$ cat src/rtl/bus_xcvr_pkg.sv
// Shared types for the bus_xcvr_reg registered bidirectional transceiver.
package bus_xcvr_pkg;

  typedef enum logic [1:0] {
    OFF    = 2'd0,
    DRV_AB = 2'd1,
    DRV_BA = 2'd2,
    TURN   = 2'd3
  } xcvr_state_t;

  localparam int TURN_CNT_W = 4;

endpackage

$ cat src/rtl/bus_xcvr_ctrl.sv
// Direction FSM with turnaround guard; drive flags are registered and
// derived from the next state so they never glitch.
//
//   state  | meaning
//   OFF    | nothing driven (oe_n high or after reset)
//   DRV_AB | B side driven from A path
//   DRV_BA | A side driven from B path
//   TURN   | dead cycles between directions, busy high
module bus_xcvr_ctrl
  import bus_xcvr_pkg::*;
#(
  parameter int TURN_CYCLES = 1
) (
  input  logic clk,
  input  logic rst,
  input  logic oe_n,
  input  logic dir,
  output logic a_drive,
  output logic b_drive,
  output logic busy
);

  localparam logic [TURN_CNT_W-1:0] TURN_LOAD =
    (TURN_CYCLES > 0) ? TURN_CNT_W'(TURN_CYCLES - 1) : '0;
  localparam bit NO_TURN = (TURN_CYCLES == 0);

  xcvr_state_t             state_q, state_d;
  logic [TURN_CNT_W-1:0]   cnt_q, cnt_d;

  always_comb begin
    state_d = state_q;
    cnt_d   = cnt_q;
    case (state_q)
      OFF: begin
        if (!oe_n) state_d = dir ? DRV_AB : DRV_BA;
      end
      DRV_AB: begin
        if (oe_n) begin
          state_d = OFF;
        end else if (!dir) begin
          if (NO_TURN) begin
            state_d = DRV_BA;
          end else begin
            state_d = TURN;
            cnt_d   = TURN_LOAD;
          end
        end
      end
      DRV_BA: begin
        if (oe_n) begin
          state_d = OFF;
        end else if (dir) begin
          if (NO_TURN) begin
            state_d = DRV_AB;
          end else begin
            state_d = TURN;
            cnt_d   = TURN_LOAD;
          end
        end
      end
      TURN: begin
        // dir is only looked at when the count expires, so late toggles just pick the winner
        if (oe_n) begin
          state_d = OFF;
        end else if (cnt_q == '0) begin
          state_d = dir ? DRV_AB : DRV_BA;
        end else begin
          cnt_d = cnt_q - TURN_CNT_W'(1);
        end
      end
      default: state_d = OFF;
    endcase
  end

  always_ff @(posedge clk or posedge rst) begin
    if (rst) begin
      state_q <= OFF;
      cnt_q   <= '0;
      a_drive <= 1'b0;
      b_drive <= 1'b0;
      busy    <= 1'b0;
    end else begin
      state_q <= state_d;
      cnt_q   <= cnt_d;
      b_drive <= (state_d == DRV_AB);
      a_drive <= (state_d == DRV_BA);
      busy    <= (state_d == TURN);
    end
  end

endmodule

$ cat src/rtl/bus_xcvr_reg.sv
// Registered bidirectional bus transceiver (74xx646/652 style) with turnaround guard.
// Optional simulation checks enabled by defining BUS_XCVR_ASSERT_EN.
module bus_xcvr_reg
  import bus_xcvr_pkg::*;
#(
  parameter int WIDTH       = 8,
  parameter int TURN_CYCLES = 1
) (
  input  logic             clk,
  input  logic             rst,
  input  logic             oe_n,
  input  logic             dir,
  input  logic             sab,
  input  logic             sba,
  input  logic             cab,
  input  logic             cba,
  input  logic [WIDTH-1:0] a_in,
  input  logic [WIDTH-1:0] b_in,
  output logic [WIDTH-1:0] a_out,
  output logic             a_drive,
  output logic [WIDTH-1:0] b_out,
  output logic             b_drive,
  output logic             busy
);

  logic [WIDTH-1:0] reg_a, reg_b;

  bus_xcvr_ctrl #(
    .TURN_CYCLES (TURN_CYCLES)
  ) u_ctrl (
    .clk     (clk),
    .rst     (rst),
    .oe_n    (oe_n),
    .dir     (dir),
    .a_drive (a_drive),
    .b_drive (b_drive),
    .busy    (busy)
  );

  // Storage registers capture regardless of drive state or oe_n
  always_ff @(posedge clk or posedge rst) begin
    if (rst) begin
      reg_a <= '0;
      reg_b <= '0;
    end else begin
      if (cab) reg_a <= a_in;
      if (cba) reg_b <= b_in;
    end
  end

  assign b_out = b_drive ? (sab ? reg_a : a_in) : '0;
  assign a_out = a_drive ? (sba ? reg_b : b_in) : '0;

`ifdef BUS_XCVR_ASSERT_EN
  if (WIDTH < 1 || WIDTH > 64) begin : g_bad_width
    $fatal(1, "bus_xcvr_reg: WIDTH %0d outside 1..64", WIDTH);
  end
  if (TURN_CYCLES < 0 || TURN_CYCLES > 15) begin : g_bad_turn
    $fatal(1, "bus_xcvr_reg: TURN_CYCLES %0d outside 0..15", TURN_CYCLES);
  end

  always @(posedge clk) begin
    if (!rst) begin
      if (a_drive && b_drive)
        $fatal(1, "bus_xcvr_reg: a_drive and b_drive both active");
      if ($isunknown({oe_n, dir}))
        $fatal(1, "bus_xcvr_reg: oe_n/dir unknown at clock edge");
    end
  end
`endif

endmodule

$ cat config.mk
export PLATFORM = asap7
export DESIGN_NAME = bus_xcvr_reg
export DESIGN_NICKNAME = d
export VERILOG_FILES = /design/src/rtl/bus_xcvr_pkg.sv /design/src/rtl/bus_xcvr_ctrl.sv /design/src/rtl/bus_xcvr_reg.sv
export SDC_FILE = /design/constraint.sdc
export NUM_CORES = 1
export LEC_CHECK = 0
export ABC_CLOCK_PERIOD_IN_PS = 310
export BUFFER_PORTS_ARGS = -buffer_cell BUFx2_ASAP7_75t_R
export CORE_ASPECT_RATIO = 0.7
export CORE_MARGIN = 1
export CORE_UTILIZATION = 45
export CORNER = WC
export DETAILED_ROUTE_END_ITERATION = 10
export PLACE_DENSITY = 0.72
export SLEW_MARGIN = 20
export SYNTH_ARGS = -nofsm -noshare
export SYNTH_HDL_FRONTEND = slang
export SYNTH_SLANG_ARGS = --single-unit
$ cat constraint.sdc
# times in ps, capacitances in fF
create_clock -name clk -period 310 [get_ports clk]
set_input_delay 15.5 -clock clk [delete_from_list [all_inputs] [get_ports clk]]
set_output_delay 15.5 -clock clk [all_outputs]
set_load 2 [all_outputs]
==> Word level (Yosys, flattened, before mapping) <==
Cells that the tools add are included.
{ "classes": {"n_eq_ne": 12, "reduce_logical": 4, "mux": 20, "n_addsub": 1} }
{ "op_table": {"columns": ["cell", "n"], "rows": [
  ["2-to-1 mux 8 bit", 4],
  ["2-to-1 mux 4 bit", 6],
  ["2-to-1 mux 2 bit", 8],
  ["!= test 2 bit (second input constant)", 6],
  ["case mux 4 bit (3 select lines)", 1],
  ["== test 2 bit (second input constant)", 4],
  ["case mux 2 bit (4 select lines)", 1],
  ["AND reduction 7 bit", 1],
  ["== test 2 x 1 -> 1 bit (second input constant)", 2],
  ["zero test 4 bit", 1],
  ["subtractor 4 x 1 -> 4 bit (second input constant)", 1],
  ["nonzero test 3 bit", 1],
  ["zero test 2 bit", 1]
]} }
{ "word_totals": {"output_inout_bits": 19, "reg_bits": 25, "in_bits": 24, "wordCells": 44} }

==> Longest topological paths before layout <==
Gate-level depths: netlist (run 1).
{ "logic_depth": {"ltp_word": 5, "ltp_mapped": 5, "depth_no_buf": 4} }

==> Modules after synthesis <==
A second synthesis (run 1) with hierarchy kept.
{ "hier_totals": {"hier_cells": 150, "hier_area_um2": 21.491} }
{ "by_module_without_submodules": {"columns": ["module", "instances", "cells_per_inst", "seq_area_each_um2", "area_per_inst_um2"], "rows": [
  ["bus_xcvr_reg", 1, 106, 6.065, 15.222],
  ["bus_xcvr_ctrl", 1, 44, 3.412, 6.269]
]} }

==> Worst setup path before layout (run 1) <==
Ideal clock, no wire load.
{ "synth_path": {"path_type": "register to register", "from": "register u_ctrl.cnt_q[0]", "to": "register u_ctrl.cnt_q[0]", "synth_period_minus_slack_ps": 333.2, "setup_ps": 34.6, "required_time_ps": 275.4, "path_buffers": 0, "arrival_time_ps": 298.6, "path_slack_ps": -23.2, "stages_incl_launch_ff": 5, "cell_sequence": "DFFASRHQNx1 AND4x2 OR4x2 NAND2x1 OA21x2"} }
{ "synth_between": {"elab_chain_cells": 4, "word_cells_on_any_way": 7, "cone_classes": "add/sub (1); eq/ne (1); mux (3); reduce/logical (2)"} }
{ "synth_rtl": {"columns": ["element", "line_no", "text"], "rows": [
  ["from (decl)", "bus_xcvr_ctrl.sv:28", "logic [TURN_CNT_W-1:0] cnt_q, cnt_d;"],
  ["from (signal assigned)", "bus_xcvr_ctrl.sv:84", "cnt_q <= cnt_d;"],
  ["subtractor 4 x 1 -> 4 bit", "bus_xcvr_ctrl.sv:68", "cnt_d = cnt_q - TURN_CNT_W'(1);"],
  ["2-to-1 mux 4 bit", "bus_xcvr_ctrl.sv:65", "end else if (cnt_q == '0) begin"],
  ["2-to-1 mux 4 bit", "bus_xcvr_ctrl.sv:63", "if (oe_n) begin"],
  ["case mux 4 bit (3 select lines)", "bus_xcvr_ctrl.sv:33", "case (state_q)"]
]} }
Parallel ways exist; a longest one is shown, timed or not. The select of a mux whose other input is x is not followed.
A chain may end at the register's enable or synchronous reset.

==> Worst setup path in the final report (run 1) <==
{ "layout_path": {"from": "register u_ctrl.a_drive", "to": "output port a_out[4]"} }
{ "layout_between": {"elab_chain_cells": 1} }
{ "layout_rtl": {"columns": ["element", "line_no", "text"], "rows": [
  ["from (decl)", "bus_xcvr_ctrl.sv:18", "output logic a_drive,"],
  ["from (signal assigned)", "bus_xcvr_ctrl.sv:86", "a_drive <= (state_d == DRV_BA);"],
  ["2-to-1 mux 8 bit", "bus_xcvr_reg.sv:52", "assign a_out = a_drive ? (sba ? reg_b : b_in) : '0;"],
  ["to (decl)", "bus_xcvr_reg.sv:19", "output logic [WIDTH-1:0] a_out,"]
]} }
No other way between the ends.

==> results of run 1 <==
[synth_stat cells]
master	count
AOI21x1_ASAP7_75t_R	3
AND4x2_ASAP7_75t_R	1
INVx1_ASAP7_75t_R	13
OA21x2_ASAP7_75t_R	21
AO21x2_ASAP7_75t_R	1
OA211x2_ASAP7_75t_R	17
TIEHIx1_ASAP7_75t_R	1
NAND2x1_ASAP7_75t_R	35
OR4x2_ASAP7_75t_R	1
NOR2x1_ASAP7_75t_R	1
BUFx2_ASAP7_75t_R	18
AO21x1_ASAP7_75t_R	2
OAI22x1_ASAP7_75t_R	1
OR2x2_ASAP7_75t_R	1
AND3x1_ASAP7_75t_R	2
BUFx3_ASAP7_75t_R	4
OR3x1_ASAP7_75t_R	1
DFFASRHQNx1_ASAP7_75t_R	25
[area by class of cell]
cell class | instances | area share [%]
timing repair buffer | 88 | 26.33
inverter | 13 | 2.072
multi-input combinational | 87 | 29.91
tie | 25 | 3.790
clock buffer | 4 | 1.011
sequential | 25 | 32.84
tap | 40 | 4.042
[through the flow]
step                cells  setup TNS, ps  hold WS, ps
finish                282              0        6.884
global route          282         -146.4        10.26
detailed placement    237              0        40.00
CTS                   282         -25.88        7.408
global placement      237              0        39.67
floorplan             172         -29.60        4.440
[worst paths after layout]
| check | startpoint | to | slack, ps | cells after the start |
|---|---|---|---|---|
| worst max-delay path | u_ctrl.a_drive | a_out[4] | 0.6 | 3 |
| worst min-delay path | rst | reg_a[6] | 7 | 4 |
| worst max register to register | u_ctrl.cnt_q[3] | u_ctrl.cnt_q[0] | 6 | 4 |
| worst min register to register | u_ctrl.cnt_q[3] | u_ctrl.cnt_q[3] | 84 | 1 |
| max in group asynchronous | rst | u_ctrl.b_drive | 182 | 5 |
| min in group clk | a_in[1] | reg_a[1] | 17 | 4 |
[power breakdown]
| group | leakage (nW) | switching (mW) | internal (mW) |
|---|---|---|---|
| Sequential | 60.6 | 0.00611 | 0.0694 |
| Clock | 3.77 | 0.0215 | 0.0103 |
| Combinational | 265 | 0.0323 | 0.0387 |
| Total | 329 | 0.0598 | 0.118 |
[tightest hold or removal path: stages]
cell	delay (ps)
BUFx2_ASAP7_75t_R	23
BUFx2_ASAP7_75t_R	26
BUFx2_ASAP7_75t_R	27
INVx1_ASAP7_75t_R	48
[routing by layer]
metal,vias up,part of all wire (%),wire length [um],global-route usage (%)
M1,640,-,-,-
M2,870,32,129,12.92
M3,101,53,216,15.62
M4,32,8.1,33,2.245
M5,0,7.1,29,2.825
M6,0,0,0,0
M7,-,0,0,0
[registers in the layout (all words and copies together), names as in the netlist]
register and cells:
u_ctrl.a_drive 1, u_ctrl.b_drive 1, u_ctrl.state_q 2, reg_b 8
u_ctrl.busy 1, reg_a 8, u_ctrl.cnt_q 4
[what timing repair did]
item,CTS,global route
setup endpoints to repair,16,16
hold buffers,41,0
resized for setup,29,5
setup buffers,0,0
gates cloned,0,0
endpoints found under the hold margin,29,0
[layout by cell type, fill, tap and decap left out, drive strengths merged, types with 2 or more instances in the layout]
| master | instances |
|---|---|
| AO21 | 3 |
| INV | 13 |
| DFFASRHQN | 25 |
| TIEHI | 25 |
| BUF | 92 |
| AND3 | 2 |
| AOI21 | 3 |
| OA211 | 17 |
| OA21 | 21 |
| NAND2 | 35 |
[cells by family (layout without fill, tap and decap cells)]
group,Yosys count,in the layout,synth area share (%)
DFF,25,25,46.49
buffers and inverters,35,105,10.94
AOI/OAI and AO/OA,45,45,24.03
and+or+nand+nor,42,42,18.31
other,1,25,0.2146
==> run_summary.xml, run 1 <==
<?xml version="1.0" encoding="UTF-8"?>
<metrics>
  <group name="timing">
    <metric name="final.setup_skew" unit="ps">0.8862</metric>
    <metric name="timing.max_slew.rel_slack" unit="%">37.28</metric>
    <metric name="worst_margin_pin_slew" unit="ps">200.7</metric>
    <metric name="maxClockFrequency" unit="MHz">3232</metric>
    <metric name="layout_min_cycle_time" unit="ps">309.4</metric>
    <metric name="pnr_worst_setup_slack" unit="ps">0.6121</metric>
    <metric name="timing.final.crit_share" unit="%">99.80</metric>
    <metric name="rsz0062_at_grt" unit="">yes</metric>
    <metric name="report.final.setup_viol" unit="">0</metric>
    <metric name="hold_viol" unit="">0</metric>
    <metric name="timing.final.max_slew_violations" unit="">0</metric>
  </group>
  <group name="job">
    <metric name="max-cap-violations" unit="">0</metric>
  </group>
  <group name="worst_hold_path">
    <metric name="hold_path.class" unit="">in2async</metric>
  </group>
  <group name="synth">
    <metric name="postSynthAreaPerCell" unit="um2">0.1377</metric>
    <metric name="yosysWarningCount" unit="">1</metric>
    <metric name="ys_seq_area_share" unit="%">46.49</metric>
    <metric name="post_synth_cell_types" unit="">18</metric>
    <metric name="synth_top_cell_by_area" unit="">DFFASRHQNx1_ASAP7_75t_R</metric>
    <metric name="post_synth_instance_area" unit="um2">20.38</metric>
    <metric name="yosys.area.top_type_share" unit="%">46.49</metric>
    <metric name="post_synth_main_area_contributors" unit="">DFFASRHQNx1_ASAP7_75t_R 46%, NAND2x1_ASAP7_75t_R 15%, OA21x2_ASAP7_75t_R 11%</metric>
    <metric name="ys_ff_latch" unit="">25</metric>
    <metric name="syn_inst" unit="">148</metric>
  </group>
  <group name="drt">
    <metric name="avgRoutedWirePerCell" unit="um">1.450</metric>
    <metric name="number_of_remaining_drc_errors" unit="">0</metric>
    <metric name="drt_pre_antenna_iters" unit="">2</metric>
    <metric name="wirelength" unit="um">409</metric>
    <metric name="num_vias" unit="">1643</metric>
    <metric name="vias_per_cell" unit="">5.826</metric>
    <metric name="antenna_left" unit="">0</metric>
    <metric name="drtIter0Drc" unit="">22</metric>
  </group>
  <group name="layout">
    <metric name="postLayoutCoreUtil" unit="%">66.86</metric>
    <metric name="finalNetCount" unit="">267</metric>
    <metric name="sequential_cell_area" unit="um2">9.477</metric>
    <metric name="fraction_of_final_layout_cells_sized_beyond_drive_strength_1" unit="%">56.20</metric>
    <metric name="final_area" unit="um2">28.85</metric>
    <metric name="synthToLayoutAreaGrowth" unit="%">41.56</metric>
    <metric name="multiInputGateArea" unit="um2">8.631</metric>
    <metric name="antenna_cells_inserted" unit="">0</metric>
    <metric name="fillers" unit="">223</metric>
  </group>
  <group name="global_route">
    <metric name="grt_overflow" unit="">0</metric>
    <metric name="grt.total_usage" unit="%">6.907</metric>
    <metric name="global_route_wire_length_before_repair" unit="um">697</metric>
    <metric name="grt_max_degree" unit="">18</metric>
    <metric name="number_of_global_route_vias_before_repair" unit="">1708</metric>
  </group>
  <group name="worst_setup_path">
    <metric name="critPathMaxFanout" unit="">9</metric>
    <metric name="worst_path_max_delay_cell" unit="">DFFASRHQNx1_ASAP7_75t_R</metric>
    <metric name="cp.arrival" unit="ps">294</metric>
    <metric name="path_delay_family" unit="">flip-flops</metric>
    <metric name="cpPeakStageDelay" unit="ps">99</metric>
    <metric name="crit_path_category" unit="">reg2out</metric>
    <metric name="timing.critical_path.from_type" unit="">flop</metric>
    <metric name="bufs_and_invs_on_worst_path" unit="">2</metric>
    <metric name="cp_cell_sequence" unit="">INVx2 -&gt; OA211x2 -&gt; BUFx6f</metric>
    <metric name="cp_data_required_time" unit="ps">295</metric>
    <metric name="setup.worst_path.end_class" unit="">output port</metric>
  </group>
  <group name="die">
    <metric name="design.die.area" unit="um2">76.65</metric>
    <metric name="floorplan_die_width" unit="um">10.04</metric>
    <metric name="placement_rows" unit="">20</metric>
    <metric name="design.portCount" unit="">43</metric>
    <metric name="die_h" unit="um">7.631</metric>
    <metric name="core_outline_area" unit="um2">43.16</metric>
    <metric name="initial_utilization" unit="%">47.23</metric>
  </group>
  <group name="pwr">
    <metric name="max-vdd-ir-drop" unit="mV">2.691</metric>
    <metric name="total_leakage_power" unit="nW">329.3</metric>
    <metric name="powerDensity" unit="nW/um2">6189</metric>
    <metric name="total_power" unit="mW">0.1786</metric>
  </group>
  <group name="clock_tree">
    <metric name="clock_latency" unit="ps">72</metric>
    <metric name="clock_path_buffers" unit="">2</metric>
    <metric name="htree_num_levels" unit="">1</metric>
    <metric name="cts_tree" unit="">built</metric>
    <metric name="cts_root_buf" unit="">BUFx2_ASAP7_75t_R</metric>
    <metric name="cts_buffers" unit="">3</metric>
    <metric name="worst_setup_hold_path_clk_slew" unit="ps">64</metric>
    <metric name="clock_sinks" unit="">25</metric>
  </group>
  <group name="place">
    <metric name="place_ws" unit="ps">11.13</metric>
    <metric name="detailed_place.area" unit="um2">24.38</metric>
    <metric name="routabilityCongestion" unit="">0.5035</metric>
    <metric name="post-dp-hpwl" unit="um">287.4</metric>
    <metric name="buffer_ports.inserted" unit="">42</metric>
  </group>
  <group name="run_status">
    <metric name="outcome" unit="">finished, final reports clean</metric>
  </group>
</metrics>
Power figures use the tool's default switching activity.
==> run 2: changes to the inputs <==
--- a/config.mk
+++ b/config.mk
@@ -9,10 +9,10 @@
 export BUFFER_PORTS_ARGS = -buffer_cell BUFx2_ASAP7_75t_R
 export CORE_ASPECT_RATIO = 0.7
 export CORE_MARGIN = 1
-export CORE_UTILIZATION = 45
+export CORE_UTILIZATION = 48
 export CORNER = WC
 export DETAILED_ROUTE_END_ITERATION = 10
-export PLACE_DENSITY = 0.72
+export PLACE_DENSITY = 0.76
 export SLEW_MARGIN = 20
 export SYNTH_ARGS = -nofsm -noshare
 export SYNTH_HDL_FRONTEND = slang
==> constraint.sdc (replaced) <==
# times in ps, capacitances in fF
create_clock -name clk -period 310 [get_ports clk]
set_input_delay 62 -clock clk [delete_from_list [all_inputs] [get_ports clk]]
set_output_delay 62 -clock clk [all_outputs]
set_load 2 [all_outputs]
==> run 2 against run 1 <==
The run now ends with setup timing unresolved. Clock power rose by 28%. Sequential power barely moved. Setup slack worse by 51 ps. Critical path type unchanged. Largest power group unchanged.
==> run_summary.xml, run 2 (same netlist as run 1, synthesis figures left out) <==
<?xml version="1.0" encoding="UTF-8"?>
<metrics>
  <group name="run_status">
    <metric name="outcome" unit="">complete, but fails checks</metric>
    <metric name="violations" unit="">setup timing</metric>
  </group>
  <group name="timing">
    <metric name="worst_margin_pin_slew" unit="ps">165.9</metric>
    <metric name="report.final.setup_viol" unit="">18</metric>
    <metric name="pnr_worst_setup_slack" unit="ps">-50.41</metric>
    <metric name="finalHoldWorstSlack" unit="ps">8.992</metric>
    <metric name="timing.final.max_slew_violations" unit="">0</metric>
    <metric name="timing.final.crit_share" unit="%">116.3</metric>
    <metric name="final.setup_skew" unit="ps">8.997</metric>
    <metric name="timing.max_slew.rel_slack" unit="%">48.17</metric>
    <metric name="rsz0062_at_grt" unit="">yes</metric>
    <metric name="maxClockFrequency" unit="MHz">2775</metric>
    <metric name="hold_viol" unit="">0</metric>
    <metric name="layout_min_cycle_time" unit="ps">360.4</metric>
  </group>
  <group name="place">
    <metric name="post-dp-hpwl" unit="um">283.1</metric>
    <metric name="routabilityCongestion" unit="">0.5261</metric>
    <metric name="buffer_ports.inserted" unit="">42</metric>
  </group>
  <group name="die">
    <metric name="die_h" unit="um">7.452</metric>
    <metric name="core_outline_area" unit="um2">39.61</metric>
    <metric name="floorplan_die_width" unit="um">9.788</metric>
    <metric name="placement_rows" unit="">19</metric>
    <metric name="initial_utilization" unit="%">51.45</metric>
    <metric name="design.portCount" unit="">43</metric>
    <metric name="design.die.area" unit="um2">72.94</metric>
  </group>
  <group name="worst_setup_path">
    <metric name="startpoint_of_the_worst_register_to_register_path" unit="">u_ctrl.cnt_q[3]</metric>
    <metric name="timing.critical_path.from_type" unit="">flop</metric>
    <metric name="cpPeakStageDelay" unit="ps">100</metric>
    <metric name="worst-r2r-cell-count" unit="">4</metric>
    <metric name="path_delay_family" unit="">flip-flops</metric>
    <metric name="cp_data_required_time" unit="ps">248</metric>
    <metric name="bufs_and_invs_on_worst_path" unit="">2</metric>
    <metric name="regToRegEndpoint" unit="">u_ctrl.cnt_q[0]</metric>
    <metric name="cp_cell_sequence" unit="">INVx2 -&gt; OA211x2 -&gt; BUFx6f</metric>
    <metric name="critPathMaxFanout" unit="">9</metric>
    <metric name="setup.worst_path.end_class" unit="">output port</metric>
    <metric name="worst_path_max_delay_cell" unit="">DFFASRHQNx1_ASAP7_75t_R</metric>
    <metric name="r2r_setup_slack" unit="ps">4</metric>
    <metric name="crit_path_category" unit="">reg2out</metric>
    <metric name="cp.arrival" unit="ps">298</metric>
  </group>
  <group name="drt">
    <metric name="number_of_remaining_drc_errors" unit="">0</metric>
    <metric name="wl_m4" unit="um">31</metric>
    <metric name="drtIter0Drc" unit="">23</metric>
    <metric name="antenna_left" unit="">0</metric>
    <metric name="vias_per_cell" unit="">6.127</metric>
    <metric name="drt_pre_antenna_iters" unit="">3</metric>
    <metric name="wl_m2" unit="um">125</metric>
    <metric name="routed-wl-m3" unit="um">177</metric>
    <metric name="num_vias" unit="">1495</metric>
    <metric name="avgRoutedWirePerCell" unit="um">1.484</metric>
    <metric name="wirelength" unit="um">362</metric>
  </group>
  <group name="layout">
    <metric name="final_common_cell" unit="">BUFx2_ASAP7_75t_R</metric>
    <metric name="largest_registers" unit="">reg_a x8, reg_b x8, u_ctrl.cnt_q x4</metric>
    <metric name="finalNetCount" unit="">231</metric>
    <metric name="synthToLayoutAreaGrowth" unit="%">29.47</metric>
    <metric name="postLayoutCoreUtil" unit="%">66.62</metric>
    <metric name="antenna_cells_inserted" unit="">0</metric>
    <metric name="mostFrequentLayoutCells" unit="">36 x BUFx2_ASAP7_75t_R, 35 x NAND2x1_ASAP7_75t_R, 25 x DFFASRHQNx1_ASAP7_75t_R, 25 x TIEHIx1_ASAP7_75t_R, 21 x OA21x2_ASAP7_75t_R</metric>
    <metric name="fraction_of_final_layout_cells_sized_beyond_drive_strength_1" unit="%">48.54</metric>
  </group>
  <group name="clock_tree">
    <metric name="clock_latency" unit="ps">75</metric>
    <metric name="htree_num_levels" unit="">1</metric>
    <metric name="clock_sinks" unit="">25</metric>
    <metric name="worst_setup_hold_path_clk_slew" unit="ps">67</metric>
    <metric name="cts_tree" unit="">built</metric>
    <metric name="cts_root_buf" unit="">BUFx2_ASAP7_75t_R</metric>
    <metric name="cts_buffers" unit="">3</metric>
    <metric name="clock_path_buffers" unit="">2</metric>
  </group>
  <group name="pwr">
    <metric name="powerDensity" unit="nW/um2">6880</metric>
    <metric name="total_leakage_power" unit="nW">301.4</metric>
    <metric name="cellInternalPower" unit="mW">0.1225</metric>
    <metric name="comb_power_share" unit="%">35.9</metric>
    <metric name="p_sw_share" unit="%">32.39</metric>
    <metric name="clkPwrFrac" unit="%">22.4</metric>
    <metric name="p_seq_share" unit="%">41.7</metric>
    <metric name="net-switching-power" unit="mW">0.05881</metric>
    <metric name="max-vdd-ir-drop" unit="mV">2.644</metric>
  </group>
  <group name="global_route">
    <metric name="grt_overflow" unit="">0</metric>
    <metric name="grt.total_usage" unit="%">6.433</metric>
    <metric name="number_of_global_route_vias_before_repair" unit="">1412</metric>
    <metric name="global_route_wire_length_before_repair" unit="um">624</metric>
    <metric name="grt_max_degree" unit="">26</metric>
  </group>
  <group name="worst_hold_path">
    <metric name="hold_path.class" unit="">in2reg</metric>
    <metric name="holdPathStages" unit="">2</metric>
    <metric name="hold-path-endpoint" unit="">reg_b[6]</metric>
    <metric name="hp-start" unit="">b_in[6]</metric>
  </group>
  <group name="job">
    <metric name="max-cap-violations" unit="">0</metric>
  </group>
</metrics>
[run 2: cell count changes in the layout (fill, tap and decap cells not counted), sizes merged]
| cell | before | now |
|---|---|---|
| BUF | 92 | 56 |
[run 2: worst max-delay path by stage]
| stage | depth (start not counted) | startpoint | slack, ps | end |
|---|---|---|---|---|
| after floorplan | 4 | u_ctrl.cnt_q[0] | -20 | u_ctrl.cnt_q[0] |
| after global routing | 3 | u_ctrl.a_drive | -61 | a_out[5] |
| after global placement | 4 | sba | 13 | a_out[5] |
| final | 3 | u_ctrl.a_drive | -50 | a_out[5] |
| after detailed placement | 4 | sba | 12 | a_out[5] |
| after CTS | 3 | u_ctrl.a_drive | -52 | a_out[5] |
[run 2: power groups by stage]
stage                     combinational [mW]  sequential [mW]  clock, mW
after global placement                0.0579           0.0772          0
after CTS                             0.0649           0.0757     0.0412
final                                 0.0652           0.0757     0.0406
after floorplan                       0.0425           0.0794          0
after detailed placement              0.0595           0.0774          0
after global routing                  0.0686           0.0762     0.0430
[run 2: repair_timing]
item | 4_1_cts | 5_1_grt
setup buffers | 0 | 1
hold buffers | 2 | 0
gates resized for setup | 35 | 0
setup endpoints to repair | 18 | 19
pin swaps | 0 | 0
hold endpoints to repair | 1 | 0
[run 2: area by class of cell]
cell class,instances,area (um2)
timing repair buffer,52,5.059
fill,201,13.22
clock buffer,4,0.4228
tap,38,1.108
inverter,13,0.5978
tie,25,1.094
multi-input combinational,87,8.631
sequential,25,9.477
[run 2: worst reg2reg max path, delay by kind of cell (launching register included)]
kind | cells | stage delay [ps]
AO/OA/AOI/OAI | 1 | 33
AND/OR/NAND/NOR | 3 | 142
flip-flops | 1 | 110
[run 2: metal layers]
metal / up-vias / share of wire, % / track usage, %
M7: - / 0 / 0
M6: 0 / 0 / 0
M5: 0 / 7.7 / 3.183
M4: 33 / 8.6 / 2.849
M3: 102 / 49 / 12.86
M2: 792 / 35 / 12.76
M1: 568 / - / -
[run 2: per-stage QoR]
step	power (mW)	std cells	setup slack, ps	instance area (um2)	TNS [ps]
final	0.1816	244	-50.41	26.39	-761.6
after global routing	0.1879	244	-61.06	26.39	-946.4
after CTS	0.1818	243	-52.40	26.32	-799.2
after detailed placement	0.1369	237	11.88	24.54	0
after global placement	0.1351	237	12.80	24.54	0
after floorplan	0.1219	172	-19.58	21.43	-29.60
==> run 3: changes to the inputs <==
--- a/config.mk
+++ b/config.mk
@@ -5,14 +5,14 @@
 export SDC_FILE = /design/constraint.sdc
 export NUM_CORES = 1
 export LEC_CHECK = 0
-export ABC_CLOCK_PERIOD_IN_PS = 310
+export ABC_CLOCK_PERIOD_IN_PS = 440
 export BUFFER_PORTS_ARGS = -buffer_cell BUFx2_ASAP7_75t_R
 export CORE_ASPECT_RATIO = 0.7
 export CORE_MARGIN = 1
-export CORE_UTILIZATION = 48
+export CORE_UTILIZATION = 57
 export CORNER = WC
 export DETAILED_ROUTE_END_ITERATION = 10
-export PLACE_DENSITY = 0.76
+export PLACE_DENSITY = 0.85
 export SLEW_MARGIN = 20
 export SYNTH_ARGS = -nofsm -noshare
 export SYNTH_HDL_FRONTEND = slang
==> constraint.sdc (replaced) <==
# times in ps, capacitances in fF
create_clock -name clk -period 440 [get_ports clk]
set_input_delay 88 -clock clk [delete_from_list [all_inputs] [get_ports clk]]
set_output_delay 88 -clock clk [all_outputs]
set_load 2 [all_outputs]
==> run 3 against run 2 <==
The flow now finishes without violations. Global-route usage increased by 0.30 points. Final cell count decreased by 4.5%. Routed wire length decreased by 3.9%. First-iteration DRC count decreased by 43%. Sequential share of layout area increased by 3.0 points. Combinational power decreased by 44%. Hold slack improved by 10 ps. Die area decreased by 12%. Clock power decreased by 30%. Sequential cell count unchanged. Critical path depth unchanged. Critical endpoint unchanged.
==> run_summary.xml, run 3 (same netlist as run 1, synthesis figures left out) <==
<?xml version="1.0" encoding="UTF-8"?>
<metrics>
  <group name="clock_tree">
    <metric name="post_cts.resized_instances" unit="">0</metric>
    <metric name="htree_num_levels" unit="">1</metric>
    <metric name="cts.repair_timing.setup_buffer_count" unit="">0</metric>
    <metric name="clock_sinks" unit="">25</metric>
    <metric name="clock_latency" unit="ps">74</metric>
    <metric name="cts_tree" unit="">built</metric>
    <metric name="cts_root_buf" unit="">BUFx2_ASAP7_75t_R</metric>
    <metric name="worst_setup_hold_path_clk_slew" unit="ps">63</metric>
    <metric name="holdBufCountCts" unit="">0</metric>
    <metric name="clock_path_buffers" unit="">2</metric>
    <metric name="cts_buffers" unit="">3</metric>
  </group>
  <group name="timing">
    <metric name="timing.final.max_slew_violations" unit="">0</metric>
    <metric name="fin_tns_setup" unit="ps">0</metric>
    <metric name="layout_min_cycle_time" unit="ps">396.7</metric>
    <metric name="worst_margin_pin_slew" unit="ps">200.0</metric>
    <metric name="timing.max_slew.rel_slack" unit="%">37.50</metric>
    <metric name="finalHoldWorstSlack" unit="ps">19.41</metric>
    <metric name="rsz0062_at_grt" unit="">no</metric>
    <metric name="timing.final.crit_share" unit="%">90.16</metric>
    <metric name="report.final.setup_viol" unit="">0</metric>
    <metric name="final.setup_skew" unit="ps">6.583</metric>
    <metric name="hold_viol" unit="">0</metric>
    <metric name="maxClockFrequency" unit="MHz">2521</metric>
  </group>
  <group name="drt">
    <metric name="vias_per_cell" unit="">6.116</metric>
    <metric name="drtIter0Drc" unit="">13</metric>
    <metric name="antenna_left" unit="">0</metric>
    <metric name="num_vias" unit="">1425</metric>
    <metric name="wl_m4" unit="um">24</metric>
    <metric name="wl_m2" unit="um">125</metric>
    <metric name="routed-wl-m3" unit="um">172</metric>
    <metric name="number_of_remaining_drc_errors" unit="">0</metric>
    <metric name="wirelength" unit="um">348</metric>
    <metric name="avgRoutedWirePerCell" unit="um">1.494</metric>
    <metric name="drt_pre_antenna_iters" unit="">3</metric>
  </group>
  <group name="die">
    <metric name="floorplan_die_width" unit="um">9.147</metric>
    <metric name="placement_rows" unit="">18</metric>
    <metric name="design.portCount" unit="">43</metric>
    <metric name="design.die.area" unit="um2">64.06</metric>
    <metric name="core_outline_area" unit="um2">34.38</metric>
    <metric name="die_h" unit="um">7.003</metric>
    <metric name="initial_utilization" unit="%">59.29</metric>
  </group>
  <group name="worst_setup_path">
    <metric name="startpoint_of_the_worst_register_to_register_path" unit="">u_ctrl.cnt_q[0]</metric>
    <metric name="cp_data_required_time" unit="ps">352</metric>
    <metric name="critPathLaunch" unit="">u_ctrl.a_drive</metric>
    <metric name="critPathMaxFanout" unit="">9</metric>
    <metric name="setup.worst_path.end_class" unit="">output port</metric>
    <metric name="cp.arrival" unit="ps">309</metric>
    <metric name="timing.critical_path.from_type" unit="">flop</metric>
    <metric name="crit_path_category" unit="">reg2out</metric>
  </group>
  <group name="job">
    <metric name="max-cap-violations" unit="">0</metric>
  </group>
  <group name="pwr">
    <metric name="cellInternalPower" unit="mW">0.08022</metric>
    <metric name="comb_power_share" unit="%">30.1</metric>
    <metric name="clkPwrFrac" unit="%">23.7</metric>
    <metric name="p_seq_share" unit="%">46.2</metric>
    <metric name="p_sw_share" unit="%">33.04</metric>
    <metric name="powerDensity" unit="nW/um2">4929</metric>
    <metric name="max-vdd-ir-drop" unit="mV">1.633</metric>
    <metric name="total_leakage_power" unit="nW">230.6</metric>
    <metric name="net-switching-power" unit="mW">0.03970</metric>
  </group>
  <group name="global_route">
    <metric name="grt_max_degree" unit="">17</metric>
    <metric name="grt.total_usage" unit="%">6.733</metric>
    <metric name="grt_overflow" unit="">0</metric>
    <metric name="global_route_wire_length_before_repair" unit="um">567</metric>
    <metric name="number_of_global_route_vias_before_repair" unit="">1398</metric>
  </group>
  <group name="layout">
    <metric name="largest_registers" unit="">reg_a x8, reg_b x8, u_ctrl.cnt_q x4</metric>
    <metric name="synthToLayoutAreaGrowth" unit="%">19.60</metric>
    <metric name="finalNetCount" unit="">222</metric>
    <metric name="final_common_cell" unit="">BUFx2_ASAP7_75t_R</metric>
    <metric name="final_area" unit="um2">24.38</metric>
    <metric name="antenna_cells_inserted" unit="">0</metric>
    <metric name="fillers" unit="">177</metric>
    <metric name="mostFrequentLayoutCells" unit="">46 x BUFx2_ASAP7_75t_R, 35 x NAND2x1_ASAP7_75t_R, 25 x DFFASRHQNx1_ASAP7_75t_R, 25 x TIEHIx1_ASAP7_75t_R, 21 x OA21x2_ASAP7_75t_R</metric>
    <metric name="fraction_of_final_layout_cells_sized_beyond_drive_strength_1" unit="%">45.18</metric>
  </group>
  <group name="place">
    <metric name="detailed_place.area" unit="um2">23.95</metric>
    <metric name="post-dp-hpwl" unit="um">278.5</metric>
    <metric name="routabilityCongestion" unit="">0.5416</metric>
    <metric name="buffer_ports.inserted" unit="">42</metric>
  </group>
  <group name="worst_hold_path">
    <metric name="hold_path.class" unit="">in2reg</metric>
    <metric name="hp-start" unit="">oe_n</metric>
  </group>
  <group name="run_status">
    <metric name="outcome" unit="">finished, final reports clean</metric>
  </group>
</metrics>
-- run 3: changes by cell type in the layout (fill, tap and decap cells not counted) --
cell / delta
BUFx2_ASAP7_75t_R: +10
BUFx3_ASAP7_75t_R: -2
BUFx6f_ASAP7_75t_R: -17
INVx1_ASAP7_75t_R: +2
INVx2_ASAP7_75t_R: -2
-- run 3: per-stage QoR --
| step | std cells | total power [mW] | utilization [%] | setup slack [ps] |
|---|---|---|---|---|
| 2_1_floorplan | 172 | 0.08604 | - | 89.84 |
| 3_3_place_gp | 229 | 0.09130 | 69.68 | 91.49 |
| 3_5_place_dp | 229 | 0.09280 | 69.68 | 88.32 |
| 4_1_cts | 233 | 0.1204 | 70.91 | 41.63 |
| 5_1_grt | 233 | 0.1238 | 70.91 | 30.14 |
| 6_report | 233 | 0.1202 | 70.91 | 43.30 |
-- run 3: cell type report --
class / instances / area, um2 / area share (%)
inverter: 13 / 0.5686 / 2.333
sequential: 25 / 9.477 / 38.88
multi-input combinational: 87 / 8.631 / 35.41
clock buffer: 4 / 0.4228 / 1.734
timing repair buffer: 43 / 3.135 / 12.86
tie: 25 / 1.094 / 4.486
tap: 36 / 1.050 / 4.306
-- run 3: final timing paths --
kind                                     end  depth (start not counted)  slack (ps)
max                                 a_out[5]                          3          43
min                        u_ctrl.state_q[1]                          2          19
max reg2reg                  u_ctrl.cnt_q[0]                          4          88
min reg2reg                  u_ctrl.cnt_q[3]                          1          85
max in group asynchronous           reg_a[5]                          3         271
min in group asynchronous           reg_a[3]                          2          32
-- run 3: layer usage --
layer	vias up	part of all wire, %	GRT usage (%)
M4	31	6.9	2.741
M1	550	-	-
M3	82	49	13.36
M6	0	0	0
M2	762	36	14.00
M5	0	6.9	3.061
M7	-	0	0
-- run 3: critical path, stage by stage (launching register included) --
cell                     delay, ps
DFFASRHQNx1_ASAP7_75t_R         93
INVx1_ASAP7_75t_R               36
OA211x2_ASAP7_75t_R             70
BUFx2_ASAP7_75t_R               36
-- run 3: power by group through the flow --
stage               Combinational [mW]  Sequential, mW  Clock (mW)
floorplan                       0.0301          0.0559           0
global placement                0.0350          0.0563           0
detailed placement              0.0360          0.0568           0
CTS                             0.0362          0.0555      0.0288
global route                    0.0378          0.0559      0.0301
finish                          0.0362          0.0555      0.0285
